`config.mk`:
```
export PLATFORM = ihp-sg13g2
export DESIGN_NAME = mem_copy_engine_flat
export DESIGN_NICKNAME = d
export VERILOG_FILES = /design/src/rtl/mem_copy_pkg.sv /design/src/rtl/mem_copy_engine_if.sv /design/src/rtl/mem_copy_engine.sv /design/src/flat_wrapper.sv
export SDC_FILE = /design/constraint.sdc
export NUM_CORES = 1
export LEC_CHECK = 0
export ABC_AREA = 0
export BUFFER_PORTS_ARGS = -buffer_cell sg13g2_buf_2
export CAP_MARGIN = 20
export CORE_ASPECT_RATIO = 0.75
export CORE_UTILIZATION = 55
export CTS_CLUSTER_SIZE = 6
export DETAILED_ROUTE_END_ITERATION = 8
export PLACE_DENSITY = 0.88
export SLEW_MARGIN = 20
export SYNTH_ARGS = -nofsm -noshare
export SYNTH_HDL_FRONTEND = slang
export SYNTH_SLANG_ARGS = --single-unit
export TNS_END_PERCENT = 10
```
`constraint.sdc`:
```
create_clock -name clock -period 2.3 [get_ports clock]
set_input_delay 0.115 -clock clock [delete_from_list [all_inputs] [get_ports clock]]
set_output_delay 0.115 -clock clock [all_outputs]
set_load 0.01 [all_outputs]
```
`src/rtl/mem_copy_pkg.sv`:
```
// Shared types and default widths for the memory copy engine.
package mem_copy_pkg;

    localparam int ADDR_W_DEF = 16;
    localparam int DATA_W_DEF = 16;
    localparam int LEN_W_DEF  = 16;

    typedef enum logic [1:0] {
        IDLE = 2'd0,
        RD   = 2'd1,
        WR   = 2'd2,
        DONE = 2'd3
    } state_e;

endpackage

```
`src/rtl/mem_copy_engine_if.sv`:
```
// Host request/status and data-memory port of the copy engine.
interface mem_copy_engine_if #(
    parameter int ADDR_W = 16,
    parameter int DATA_W = 16,
    parameter int LEN_W  = 16
) ();

    logic              start;
    logic [ADDR_W-1:0] src_addr;
    logic [ADDR_W-1:0] dst_addr;
    logic [LEN_W-1:0]  length;
    logic              busy;
    logic              done;
    logic              mem_write;
    logic [ADDR_W-1:0] mem_address;
    logic [DATA_W-1:0] mem_write_data;
    logic [DATA_W-1:0] mem_read_data;

    // Engine side: it initiates memory accesses.
    modport master (
        input  start, src_addr, dst_addr, length, mem_read_data,
        output busy, done, mem_write, mem_address, mem_write_data
    );

    // Host plus memory side.
    modport slave (
        output start, src_addr, dst_addr, length, mem_read_data,
        input  busy, done, mem_write, mem_address, mem_write_data
    );

endinterface

```
`src/rtl/mem_copy_engine.sv`:
```
// Word-by-word memory copy initiator: one read cycle then one write cycle per word,
// strictly ascending addresses with wrap-around pointers.
module mem_copy_engine
    import mem_copy_pkg::*;
#(
    parameter int ADDR_W = ADDR_W_DEF,
    parameter int DATA_W = DATA_W_DEF,
    parameter int LEN_W  = LEN_W_DEF
) (
    input  logic                clock,
    input  logic                reset,
    mem_copy_engine_if.master   bus
);

    state_e            state_q, state_d;
    logic [ADDR_W-1:0] src_ptr_q, src_ptr_d;
    logic [ADDR_W-1:0] dst_ptr_q, dst_ptr_d;
    logic [LEN_W-1:0]  count_q, count_d;

    // State and pointer registers.
    always_ff @(posedge clock or posedge reset) begin
        if (reset) begin
            state_q   <= IDLE;
            src_ptr_q <= '0;
            dst_ptr_q <= '0;
            count_q   <= '0;
        end else begin
            state_q   <= state_d;
            src_ptr_q <= src_ptr_d;
            dst_ptr_q <= dst_ptr_d;
            count_q   <= count_d;
        end
    end

    // Next-state and pointer update; start only matters while idle.
    always_comb begin
        state_d   = state_q;
        src_ptr_d = src_ptr_q;
        dst_ptr_d = dst_ptr_q;
        count_d   = count_q;
        case (state_q)
            IDLE: begin
                if (bus.start) begin
                    if (bus.length != '0) begin
                        src_ptr_d = bus.src_addr;
                        dst_ptr_d = bus.dst_addr;
                        count_d   = bus.length;
                        state_d   = RD;
                    end else begin
                        state_d = DONE;
                    end
                end else begin
                    state_d = IDLE;
                end
            end
            RD: begin
                state_d = WR;
            end
            WR: begin
                src_ptr_d = src_ptr_q + ADDR_W'(1);
                dst_ptr_d = dst_ptr_q + ADDR_W'(1);
                count_d   = count_q - LEN_W'(1);
                if (count_q == LEN_W'(1)) begin
                    state_d = DONE;
                end else begin
                    state_d = RD;
                end
            end
            DONE: begin
                state_d = IDLE;
            end
            default: begin
                state_d = IDLE;
            end
        endcase
    end

    // Outputs decode from registered state only, so reset clears them immediately.
    always_comb begin
        bus.busy           = 1'b0;
        bus.done           = 1'b0;
        bus.mem_write      = 1'b0;
        bus.mem_address    = '0;
        bus.mem_write_data = '0;
        case (state_q)
            IDLE: begin
                bus.busy = 1'b0;
            end
            RD: begin
                bus.busy        = 1'b1;
                bus.mem_address = src_ptr_q;
            end
            WR: begin
                bus.busy           = 1'b1;
                bus.mem_write      = 1'b1;
                bus.mem_address    = dst_ptr_q;
                bus.mem_write_data = bus.mem_read_data;
            end
            DONE: begin
                bus.busy = 1'b1;
                bus.done = 1'b1;
            end
            default: begin
                bus.busy = 1'b0;
            end
        endcase
    end

endmodule
```
`src/flat_wrapper.sv`:
```
// flat-port wrapper written by rule: the top's interface ports become plain ports
module mem_copy_engine_flat import mem_copy_pkg::*;
#(
    parameter int ADDR_W = ADDR_W_DEF,
    parameter int DATA_W = DATA_W_DEF,
    parameter int LEN_W  = LEN_W_DEF
)
  (clock, reset, bus_start, bus_src_addr, bus_dst_addr, bus_length, bus_mem_read_data, bus_busy, bus_done, bus_mem_write, bus_mem_address, bus_mem_write_data);
  mem_copy_engine_if #(.ADDR_W(ADDR_W), .DATA_W(DATA_W), .LEN_W(LEN_W)) bus_i ();
  input  logic clock;
  input  logic reset;
  input wire logic [$bits(bus_i.start)-1:0] bus_start;
  input wire logic [$bits(bus_i.src_addr)-1:0] bus_src_addr;
  input wire logic [$bits(bus_i.dst_addr)-1:0] bus_dst_addr;
  input wire logic [$bits(bus_i.length)-1:0] bus_length;
  input wire logic [$bits(bus_i.mem_read_data)-1:0] bus_mem_read_data;
  output wire logic [$bits(bus_i.busy)-1:0] bus_busy;
  output wire logic [$bits(bus_i.done)-1:0] bus_done;
  output wire logic [$bits(bus_i.mem_write)-1:0] bus_mem_write;
  output wire logic [$bits(bus_i.mem_address)-1:0] bus_mem_address;
  output wire logic [$bits(bus_i.mem_write_data)-1:0] bus_mem_write_data;
  assign bus_i.start = bus_start;
  assign bus_i.src_addr = bus_src_addr;
  assign bus_i.dst_addr = bus_dst_addr;
  assign bus_i.length = bus_length;
  assign bus_i.mem_read_data = bus_mem_read_data;
  assign bus_busy = bus_i.busy;
  assign bus_done = bus_i.done;
  assign bus_mem_write = bus_i.mem_write;
  assign bus_mem_address = bus_i.mem_address;
  assign bus_mem_write_data = bus_i.mem_write_data;
  mem_copy_engine #(.ADDR_W(ADDR_W), .DATA_W(DATA_W), .LEN_W(LEN_W)) u_core (.clock(clock), .reset(reset), .bus(bus_i));
endmodule
```
==> run metrics, run 1 <==
status=complete, no violations; detailed-route via count=3302; Final setup violation count=0; most used cell along the critical path=buf_1; # rows=22; vias in the first global route=3453; WL per Instance=26.6 um; grt ovf=0; # IOs=102; Worst path max stage delay=0.27 ns; Vias/cell=6.40; First DRT Iteration DRCs=184; critical-path cell list=nand2b_1, inv_1, buf_1, buf_1, buf_1, buf_1, and2_1, buf_2; hold crit path type=in -> reg; Final Max Tran Viols=0; worst skew pair latency=0.24 ns; Max Fanout on Critical Path=8; endpoint class of the critical path=output pin; largest net degree at the start of global routing=9; CTS Hold Buffers Added=0; Worst slew margin=81.8%; area delta synth->final=20.1%; max cap viols=0; Yosys warning count=1; largest delay contributor family on the critical path=buffers and inverters; postcts setup bufs=0; hold path start=bus_dst_addr[4]; Layout Skew=0.0102 ns; RSZ-0062 raised after global routing=no; H-tree levels=3; fin nets=579; R2R setup slack=0.61 ns; Die Ht=123 um; Synth area leaders=dfrbpq_1 44%, a22oi_1 5.4%, nand2_1 5.3%, o21ai_1 4.7%, nor2_1 4.7%; share of post-route cells with drive strength above 1=23.4%; register bit total from synthesis=50; P_leak=0.212 uW; setup TNS=0 ns; Worst Path Required=2.18 ns; Slew @ Worst Pin=0.457 ns; clk sink count=50; post-route clock period utilization=83.4%; CP Data Arrival Time=1.80 ns; CTS buffer count=9; Seq/Total Area, Yosys=43.6%; core area=9660 um2; Detailed Place HPWL=11.3 mm; # port buffers=101; worst flop-to-flop path startpoint=u_core.state_q[0]$_DFF_PP0_; # resized after CTS=0; Synthesized Nets=453; drt drc=0; Hold Vio Cnt, Final=0; R2R depth=8; Clock Tree Root=buf_4; Non-Filler Instances=516; All-Layer GR Usage=10.0%; diode count=0; max-fanout violation count=0; CTS tree=built; PD cells=479 nW/um2; FMAX=521 MHz; Worst Hold End=u_core.dst_ptr_q[4]$_DFFE_PP0P_; CP Class=reg -> out; Initial Utilization=58.1%; Avg Synthesized Cell Area=14.5 um2; initial antenna violation count=0; post-synth top area share=43.6%; Syn Std Cell Area=5620 um2; WHS=0.0415 ns; Critical Path Start Type=flip-flop; Worst IR Drop VDD=6.94 mV; distinct cell type count of the synthesized netlist=34; drt total wl=13.7 mm; Well Taps=0; leading area contributor after synthesis=dfrbpq_1; Clock Path Buffers=2; drt first pass iters=4; min Tclk post-route=1.92 ns; placed insts=501; DIE AREA=18600 um2; Bufs and invs on worst path=6; first-pass GRT wire length=22.0 mm; Final GP Congestion=0.586; Antenna Nets Post-Route=0; Mapped Cells=386; Critical Path Slowest Stage Cell=nand2b_1; Worst Hold Depth=3; Die W=152 um; clock slew at reported path FFs=0.05 ns; RR Endpoint=u_core.dst_ptr_q[4]$_DFFE_PP0P_
[flip-flops by register name, indices dropped and copies added, names as in the netlist]
register,flops
u_core.state_q,2
u_core.src_ptr_q,16
u_core.dst_ptr_q,16
u_core.count_q,16
[worst max path at each step]
stage / slack (ns) / cells after the start / startpoint / end
floorplan: 1.10 / 1 / reset / u_core.count_q[0]$_DFFE_PP0P_
global placement: 0.81 / 8 / u_core.state_q[0]$_DFF_PP0_ / u_core.dst_ptr_q[4]$_DFFE_PP0P_
detailed placement: 0.68 / 8 / u_core.state_q[0]$_DFF_PP0_ / u_core.dst_ptr_q[4]$_DFFE_PP0P_
CTS: 0.42 / 8 / u_core.state_q[0]$_DFF_PP0_ / bus_mem_write_data[8]
global route: 0.24 / 8 / u_core.state_q[0]$_DFF_PP0_ / bus_mem_write_data[8]
finish: 0.38 / 8 / u_core.state_q[0]$_DFF_PP0_ / bus_mem_write_data[8]
[cells by family (layout without fill, tap and decap cells)]
logic type             Yosys count  after routing  synth area share (%)
XOR/XNOR                         4              4                  1.03
flip-flops                      50             50                  43.6
AND/OR/NAND/NOR                194            194                  32.3
buffers and inverters           51            181                  6.46
multiplexers                     4              4                  1.29
AO/OA/AOI/OAI                   83             83                  15.2
[synthesized netlist by cell type]
master and n:
nand2b_1 6, dfrbpq_1 50, buf_2 4, and3_1 4, a21oi_2 1, o21ai_1 29
nor3_1 22, nor2_1 36, nand3_1 17, a21o_1 1, nor2_2 1, and2_1 22
xor2_1 2, buf_1 9, nand2_1 41, nor4_1 6, xnor2_1 2, nand4_1 10
buf_4 2, a21oi_1 16, nand3b_1 1, or4_1 4, a22oi_1 28, a221oi_1 8
mux2_1 4, nor2b_1 6, or2_1 3, inv_1 34, buf_8 2, and4_1 3
nor3_2 1, nand2_2 1, nor4_2 7, or3_1 3
[placed cells by master (no fill, tap or decap), types with 6 or more instances in the layout]
| master | count |
|---|---|
| nor2b_1 | 6 |
| nand3_1 | 17 |
| nand2b_1 | 6 |
| inv_1 | 40 |
| nor4_1 | 6 |
| buf_2 | 101 |
| a22oi_1 | 28 |
| nor3_1 | 22 |
| o21ai_1 | 29 |
| dfrbpq_1 | 50 |
| buf_1 | 31 |
| nor2_1 | 36 |
| and2_1 | 22 |
| nor4_2 | 7 |
| nand2_1 | 41 |
| a21oi_1 | 16 |
| nand4_1 | 10 |
| buf_4 | 9 |
| a221oi_1 | 8 |
[power by group]
group	switching, uW	internal [uW]
Sequential	282	1710
Clock	205	152
Combinational	465	413
Total	952	2280
[worst reg2reg max path, stage by stage (launching register included)]
cell	delay [ns]
dfrbpq_1	0.23
nand2b_1	0.27
buf_1	0.19
buf_1	0.14
buf_1	0.16
nor2_1	0.21
nand3_1	0.15
xor2_1	0.12
o21ai_1	0.08
[final cells by class]
type | count | area [um2]
fillers | 509 | 2920
clock inverters | 6 | 32.7
repair buffers | 132 | 1140
multi-input cells | 285 | 2800
flip-flops and latches | 50 | 2450
clock buffers | 9 | 131
inverters | 34 | 185
[routing by layer]
layer | routed length [um] | share of wire [%] | GRT usage (%)
Metal2 | 6350 | 46 | 22.1
Metal3 | 6960 | 51 | 18.2
Metal4 | 440 | 3.2 | 0.146
Metal5 | 0 | 0 | 0
[through the flow]
step           util, %  total power [uW]  cell area, um2  setup WS (ns)
2_1_floorplan        -              2500            5620           1.10
3_3_place_gp      68.1              2820            6580          0.808
3_5_place_dp      68.1              2870            6580          0.678
4_1_cts           69.8              3220            6740          0.417
5_1_grt           69.8              3410            6740          0.238
6_report          69.8              3230            6740          0.382
Note: power is estimated with default switching activity, not from simulation.
==> run 2: changes to the inputs <==
- ABC_AREA: 0 -> 1
- CORE_UTILIZATION: 55 -> 48
- PLACE_DENSITY: 0.88 -> 0.82
- clock period: 2.3 -> 1.7 ns (I/O delays scaled with it)
==> run 2 against run 1 <==
Non-clock buffer count grew 17. Area after synthesis rose by 0.61%. Die area grew 11%. Final area rose by 2.7%. Flip-flop and latch count did not move. Worst setup slack worse by 0.27 ns. Sequential power shrank 24%. Routed wire length increased by 0.68%. Via count up 2.0%.
==> run metrics, run 2 <==
PD cells=306 nW/um2 (was 479 nW/um2); diode count=0 (unchanged); All-Layer GR Usage=9.22% (was 10.0%); Final setup violation count=0 (unchanged); clock slew at reported path FFs=0.05 ns (about the same); drt first pass iters=4 (unchanged); RSZ-0062 raised after global routing=no (unchanged); Initial Utilization=49.9% (was 58.1%); CTS buffer count=9 (unchanged); Syn Std Cell Area=5650 um2 (was 5620 um2); hold path start=bus_src_addr[9] (was bus_dst_addr[4]); DIE AREA=20700 um2 (was 18600 um2); R2R depth=15 (was 8); Avg Synthesized Cell Area=13.0 um2 (was 14.5 um2); CP Class=reg -> reg (was reg -> out); synth cell count leaders=66 x o21ai_1, 65 x inv_1, 62 x nand2_1 (was 50 x dfrbpq_1, 41 x nand2_1, 36 x nor2_1); initial antenna violation count=0 (unchanged); placed insts=558 (was 501); Main synth FF type=dfrbpq_1 (unchanged); Critical Path Start Type=flip-flop (unchanged); Max Fanout on Critical Path=3 (was 8); min Tclk post-route=1.59 ns; distinct cell type count of the synthesized netlist=27 (was 34); status=complete, no violations (unchanged); Slew @ Worst Pin=0.256 ns (was 0.457 ns); Worst Path Required=1.83 ns (was 2.18 ns); largest net degree at the start of global routing=9 (unchanged); worst flop-to-flop path startpoint=u_core.dst_ptr_q[1]$_DFFE_PP0P_ (was u_core.state_q[0]$_DFF_PP0_); Layout Skew=0.00402 ns (was 0.0102 ns); drt total wl=13.8 mm (was 13.7 mm); Seq/Total Area, Yosys=43.4% (was 43.6%); core area=11300 um2 (was 9660 um2); # port buffers=101 (unchanged); fillers=640 (was 509); Clock Tree Root=buf_4 (unchanged); complex-gate fraction of the synthesized area=21.2% (was 15.2%); share of post-route cells with drive strength above 1=22.9% (was 23.4%); Synthesized Nets=500 (was 453); Well Taps=0 (unchanged); max cap viols=0 (unchanged); commonest non-fill, non-tap cells in the layout=104 x buf_2, 71 x inv_1, 66 x o21ai_1 (was 101 x buf_2, 50 x dfrbpq_1, 41 x nand2_1); clk sink count=50 (unchanged); setup TNS=0 ns (unchanged); CTS tree=built (unchanged); Critical Path Slowest Stage Cell=dfrbpq_2 (was nand2b_1); Synth area leaders=dfrbpq_1 43%, o21ai_1 11%, nand2_1 8.0%, inv_1 6.3%, a21oi_1 5.0% (was dfrbpq_1 44%, a22oi_1 5.4%, nand2_1 5.3%, o21ai_1 4.7%, nor2_1 4.7%); Critical path origin=u_core.dst_ptr_q[1]$_DFFE_PP0P_ (was u_core.state_q[0]$_DFF_PP0_); Simple-Gate Fraction of Synth Area=25.4% (was 32.3%); FMAX=628 MHz; Die W=160 um (was 152 um); area delta synth->final=22.6% (was 20.1%); # rows=24 (was 22); Tot Pwr=2120 uW (was 3230 uW); drt drc=0 (unchanged); WL per Instance=24.0 um (was 26.6 um); Mapped Cells=433 (was 386); largest family of logic cells by synthesized area=simple AND/OR/NAND/NOR gates (unchanged); Clock Path Buffers=2 (unchanged); P_leak=0.308 uW (was 0.212 uW); # IOs=102 (unchanged); first-pass GRT wire length=21.7 mm (was 22.0 mm); xor/xnor cell area share of the yosys netlist=0% (was 1.03%); Yosys warning count=1 (unchanged); commonest non-fill, non-tap cell in the layout=buf_2 (unchanged); H-tree levels=3 (unchanged); Antenna Nets Post-Route=0 (unchanged); fin worst setup slack=0.107 ns (was 0.382 ns); most numerous cell in the Yosys netlist=o21ai_1 (was dfrbpq_1); multiplexer share of the synthesized area=0.321% (was 1.29%); max-fanout violation count=0 (unchanged); Largest regs=u_core.count_q (16), u_core.dst_ptr_q (16), u_core.src_ptr_q (16) (unchanged); First DRT Iteration DRCs=217 (was 184); RR Endpoint=u_core.dst_ptr_q[14]$_DFFE_PP0P_ (was u_core.dst_ptr_q[4]$_DFFE_PP0P_); endpoint class of the critical path=flip-flop (was output pin); Non-Filler Instances=577 (was 516); CP Data Arrival Time=1.72 ns (was 1.80 ns); grt ovf=0 (unchanged); Worst Hold Depth=3 (unchanged); Worst slew margin=89.8% (was 81.8%); worst skew pair latency=0.24 ns (about the same); Worst IR Drop VDD=4.73 mV (was 6.94 mV); Final Max Tran Viols=0 (unchanged); Vias/cell=5.84 (was 6.40); Die Ht=129 um (was 123 um); Final GP Congestion=0.615 (was 0.586); Hold Vio Cnt, Final=0 (unchanged); Detailed Place HPWL=11.3 mm (about the same); detailed-route via count=3368 (was 3302); dpl ws=0.145 ns (was 0.678 ns); R2R setup slack=0.11 ns (was 0.61 ns); post-route clock period utilization=93.7%; register bit total from synthesis=50 (unchanged); leading area contributor after synthesis=dfrbpq_1 (unchanged); fin nets=640 (was 579); hold crit path type=in -> reg (unchanged); post-synth top area share=43.4% (was 43.6%); critical-path cell list=nand2_1, nor2_2, nand2_2, nor2_2, nand2_2, nor2b_2, nand2_2, nor2_2, nand3_1, nor3_2, buf_1, nand3_1, nand3_1, nand2b_1, nand2_1 (was nand2b_1, inv_1, buf_1, buf_1, buf_1, buf_1, and2_1, buf_2); Worst path max stage delay=0.20 ns (was 0.27 ns); vias in the first global route=3477 (was 3453); Worst Hold End=u_core.src_ptr_q[9]$_DFFE_PP0P_ (was u_core.dst_ptr_q[4]$_DFFE_PP0P_)
-- run 2: cell types whose count changed after synthesis, sizes merged, moves of 6 or more --
cell / previous run / this run
nor2b: 6 / 22
nand2: 42 / 68
and2: 22 / 0
inv: 34 / 68
o21ai: 29 / 66
nor3: 23 / 9
a21oi: 17 / 31
nor4: 13 / 7
-- run 2: power by group --
group,total [uW],internal (uW),switching (uW)
clock network,477,206,271
registers,1530,1520,7.94
logic,112,63.3,48.7
-- run 2: how the worst max path moves through the flow --
stage / slack, ns / depth (start not counted) / end
2_1_floorplan: 0.36 / 11 / u_core.src_ptr_q[15]$_DFFE_PP0P_
3_3_place_gp: 0.22 / 15 / u_core.dst_ptr_q[14]$_DFFE_PP0P_
3_5_place_dp: 0.14 / 15 / u_core.dst_ptr_q[14]$_DFFE_PP0P_
4_1_cts: 0.12 / 15 / u_core.dst_ptr_q[14]$_DFFE_PP0P_
5_1_grt: 0.003 / 15 / u_core.dst_ptr_q[14]$_DFFE_PP0P_
6_report: 0.11 / 15 / u_core.dst_ptr_q[14]$_DFFE_PP0P_
-- run 2: logic make-up after synthesis --
group                  Yosys count
AO/OA/AOI/OAI                  125
buffers and inverters           88
AND/OR/NAND/NOR                169
multiplexers                     1
flip-flops                      50
-- run 2: critical path, delay by kind of cell (launching register included) --
family	cells	cell delay, ns
flip-flops	1	0.20
AND/OR/NAND/NOR	14	1.16
buffers and inverters	1	0.11
-- run 2: cell type report --
| class | count | area [um2] | area share, % |
|---|---|---|---|
| repair buffers | 149 | 1290 | 18.6 |
| multi-input cells | 295 | 2650 | 38.3 |
| clock inverters | 6 | 32.7 | 0.471 |
| inverters | 68 | 376 | 5.42 |
| flip-flops and latches | 50 | 2450 | 35.4 |
| clock buffers | 9 | 131 | 1.89 |
-- run 2: per-layer routing --
| layer | vias up | track usage [%] | wire, um |
|---|---|---|---|
| Metal3 | 129 | 15.3 | 6410 |
| Metal5 | - | 0 | 0 |
| Metal4 | 0 | 0 | 687 |
| Metal2 | 1485 | 22.7 | 6740 |
| Metal1 | 1754 | - | - |
-- run 2: per-stage QoR --
stage / instance area, um2 / util, % / hold WS [ns]
after floorplan: 5650 / - / 0.193
after global placement: 6720 / 59.4 / 0.260
after detailed placement: 6720 / 59.4 / 0.264
after CTS: 6880 / 60.8 / 0.00394
after global routing: 6930 / 61.2 / 0.00175
final: 6930 / 61.2 / 0.0209
-- run 2: what timing repair did --
action / CTS / global route
endpoints found under the hold margin: 0 / 1
hold buffers: 0 / 1
resized for setup: 0 / 3
setup buffers: 0 / 3
endpoints found under the setup margin: 0 / 5
==> run 3: changes to the inputs <==
- CORE_UTILIZATION: 48 -> 35
- PLACE_DENSITY: 0.82 -> 0.64
==> run 3 against run 2 <==
Largest cell class unchanged. Critical path type unchanged. Cell count decreased by 0.87%. Non-clock buffer count decreased by 5. Critical path depth down 4.
==> run metrics, run 3 (synthesis gave the netlist of run 2 again) <==
Final GP Congestion=0.593 (was 0.615); hold crit path type=in -> reg (unchanged); endpoint class of the critical path=flip-flop (unchanged); WL per Instance=24.9 um (was 24.0 um); drt total wl=14.3 mm (was 13.8 mm); All-Layer GR Usage=7.23% (was 9.22%); First DRT Iteration DRCs=189 (was 217); RR Endpoint=u_core.src_ptr_q[15]$_DFFE_PP0P_ (was u_core.dst_ptr_q[14]$_DFFE_PP0P_); # port buffers=101 (unchanged); R2R setup slack=0.13 ns (was 0.11 ns); DIE AREA=26400 um2 (was 20700 um2); CTS buffer count=9 (unchanged); critical-path cell list=nand2_2, nor3_2, nand4_1, nor3_2, nand4_1, nor3_2, nand2_2, nand2_1, nand3_1, nand2_1, nand2_1 (was nand2_1, nor2_2, nand2_2, nor2_2, nand2_2, nor2b_2, nand2_2, nor2_2, nand3_1, nor3_2, buf_1, nand3_1, nand3_1, nand2b_1, nand2_1); detailed-route via count=3317 (was 3368); Antenna Nets Post-Route=0 (unchanged); commonest non-fill, non-tap cells in the layout=107 x buf_2, 70 x inv_1, 66 x o21ai_1 (was 104 x buf_2, 71 x inv_1, 66 x o21ai_1); # rows=28 (was 24); max-fanout violation count=0 (unchanged); fillers=988 (was 640); H-tree levels=3 (unchanged); Worst Path Required=1.76 ns (was 1.83 ns); diode count=0 (unchanged); drt first pass iters=4 (unchanged); Largest regs=u_core.count_q (16), u_core.dst_ptr_q (16), u_core.src_ptr_q (16) (unchanged); dpl ws=0.157 ns (was 0.145 ns); core area=15500 um2 (was 11300 um2); Critical Path Start Type=flip-flop (unchanged); fin worst setup slack=0.133 ns (was 0.107 ns); first-pass GRT wire length=22.2 mm (was 21.7 mm); PD cells=337 nW/um2 (was 306 nW/um2); clock slew at reported path FFs=0.03 ns (was 0.05 ns); Initial Utilization=36.5% (was 49.9%); max cap viols=0 (unchanged); clk sink count=50 (unchanged); P_leak=0.561 uW (was 0.308 uW); # resized after CTS=0 (unchanged); # IOs=102 (unchanged); Detailed Place HPWL=11.7 mm (was 11.3 mm); R2R depth=11 (was 15); status=complete, no violations (unchanged); Well Taps=0 (unchanged); drt drc=0 (unchanged); worst skew pair latency=0.18 ns (was 0.24 ns); Slew @ Worst Pin=0.299 ns (was 0.256 ns); Layout Skew=0.00344 ns (was 0.00402 ns); FMAX=638 MHz (was 628 MHz); Final setup violation count=0 (unchanged); setup TNS=0 ns (unchanged); worst flop-to-flop path startpoint=u_core.src_ptr_q[0]$_DFFE_PP0P_ (was u_core.dst_ptr_q[1]$_DFFE_PP0P_); CP Class=reg -> reg (unchanged); CTS Hold Buffers Added=0 (unchanged); Hold Vio Cnt, Final=0 (unchanged); Worst IR Drop VDD=3.01 mV (was 4.73 mV); CTS tree=built (unchanged); dpl cell area=6750 um2 (was 6720 um2); Vias/cell=5.80 (was 5.84); CP Data Arrival Time=1.63 ns (was 1.72 ns); placed insts=557 (was 558); Worst Hold End=u_core.dst_ptr_q[2]$_DFFE_PP0P_ (was u_core.src_ptr_q[9]$_DFFE_PP0P_); grt ovf=0 (unchanged); WHS=0.0843 ns (was 0.0209 ns); min Tclk post-route=1.57 ns (was 1.59 ns); design area=7010 um2 (was 6930 um2); post-route clock period utilization=92.2% (was 93.7%); initial antenna violation count=0 (unchanged); Worst path max stage delay=0.22 ns (was 0.20 ns); largest net degree at the start of global routing=9 (unchanged); Clock Path Buffers=2 (unchanged); Max Fanout on Critical Path=4 (was 3); Critical Path Slowest Stage Cell=nand4_1 (was dfrbpq_2); area delta synth->final=24.0% (was 22.6%); vias in the first global route=3555 (was 3477); commonest non-fill, non-tap cell in the layout=buf_2 (unchanged); Worst Hold Depth=3 (unchanged); share of post-route cells with drive strength above 1=24.0% (was 22.9%); RSZ-0062 raised after global routing=yes (was no); Non-Filler Instances=572 (was 577); hold path start=bus_dst_addr[2] (was bus_src_addr[9]); Die Ht=145 um (was 129 um); fin nets=635 (was 640); Die W=182 um (was 160 um); Clock Tree Root=buf_8 (was buf_4); Worst slew margin=88.1% (was 89.8%); postcts setup bufs=0 (unchanged); Final Max Tran Viols=0 (unchanged)
run 3: cell types whose count changed in the layout (fill, tap and decap cells not counted), moves of 3 or more:
cell,previous run,this run
buf_1,43,35
buf_8,0,11
buf_4,10,0
buf_2,104,107
run 3: how the worst max path moves through the flow:
| stage | depth (start not counted) | from | end | slack [ns] |
|---|---|---|---|---|
| after floorplan | 11 | u_core.src_ptr_q[0]$_DFFE_PP0P_ | u_core.src_ptr_q[15]$_DFFE_PP0P_ | 0.36 |
| after global placement | 9 | u_core.count_q[4]$_DFFE_PP0P_ | u_core.count_q[15]$_DFFE_PP0P_ | 0.21 |
| after detailed placement | 11 | u_core.src_ptr_q[1]$_DFFE_PP0P_ | u_core.src_ptr_q[15]$_DFFE_PP0P_ | 0.16 |
| after CTS | 8 | u_core.state_q[1]$_DFF_PP0_ | bus_mem_write_data[14] | 0.11 |
| after global routing | 11 | u_core.src_ptr_q[1]$_DFFE_PP0P_ | u_core.src_ptr_q[15]$_DFFE_PP0P_ | -0.02 |
| final | 11 | u_core.src_ptr_q[0]$_DFFE_PP0P_ | u_core.src_ptr_q[15]$_DFFE_PP0P_ | 0.13 |
run 3: metal layers:
layer,GRT usage (%),up-vias,wire length [um]
Metal5,0,-,26
Metal4,0.170,4,215
Metal3,13.1,48,7060
Metal2,15.9,1516,6960
Metal1,-,1749,-
run 3: layout make-up:
cell class	instances	area, um2	area share [%]
clock inverter	6	32.7	0.466
inverter	68	377	5.39
clock buffer	9	212	3.03
multi-input combinational	295	2660	38.0
sequential	50	2450	35.0
timing repair buffer	144	1270	18.2
run 3: power breakdown:
part | internal, uW | total [uW] | switching [uW]
Sequential | 1530 | 1540 | 8.09
Combinational | 62.5 | 112 | 49.6
Clock | 401 | 714 | 313
Total | 1990 | 2360 | 371
run 3: stage by stage:
step | power (uW) | util (%)
final | 2360 | 45.2
after floorplan | 1590 | -
after global placement | 1660 | 43.5
after global routing | 2430 | 45.2
after CTS | 2370 | 45.1
after detailed placement | 1660 | 43.5
run 3: critical path: cells and delay by family (launching register included):
family,cells,cell delay [ns]
AND/OR/NAND/NOR,11,1.26
flip-flops,1,0.20
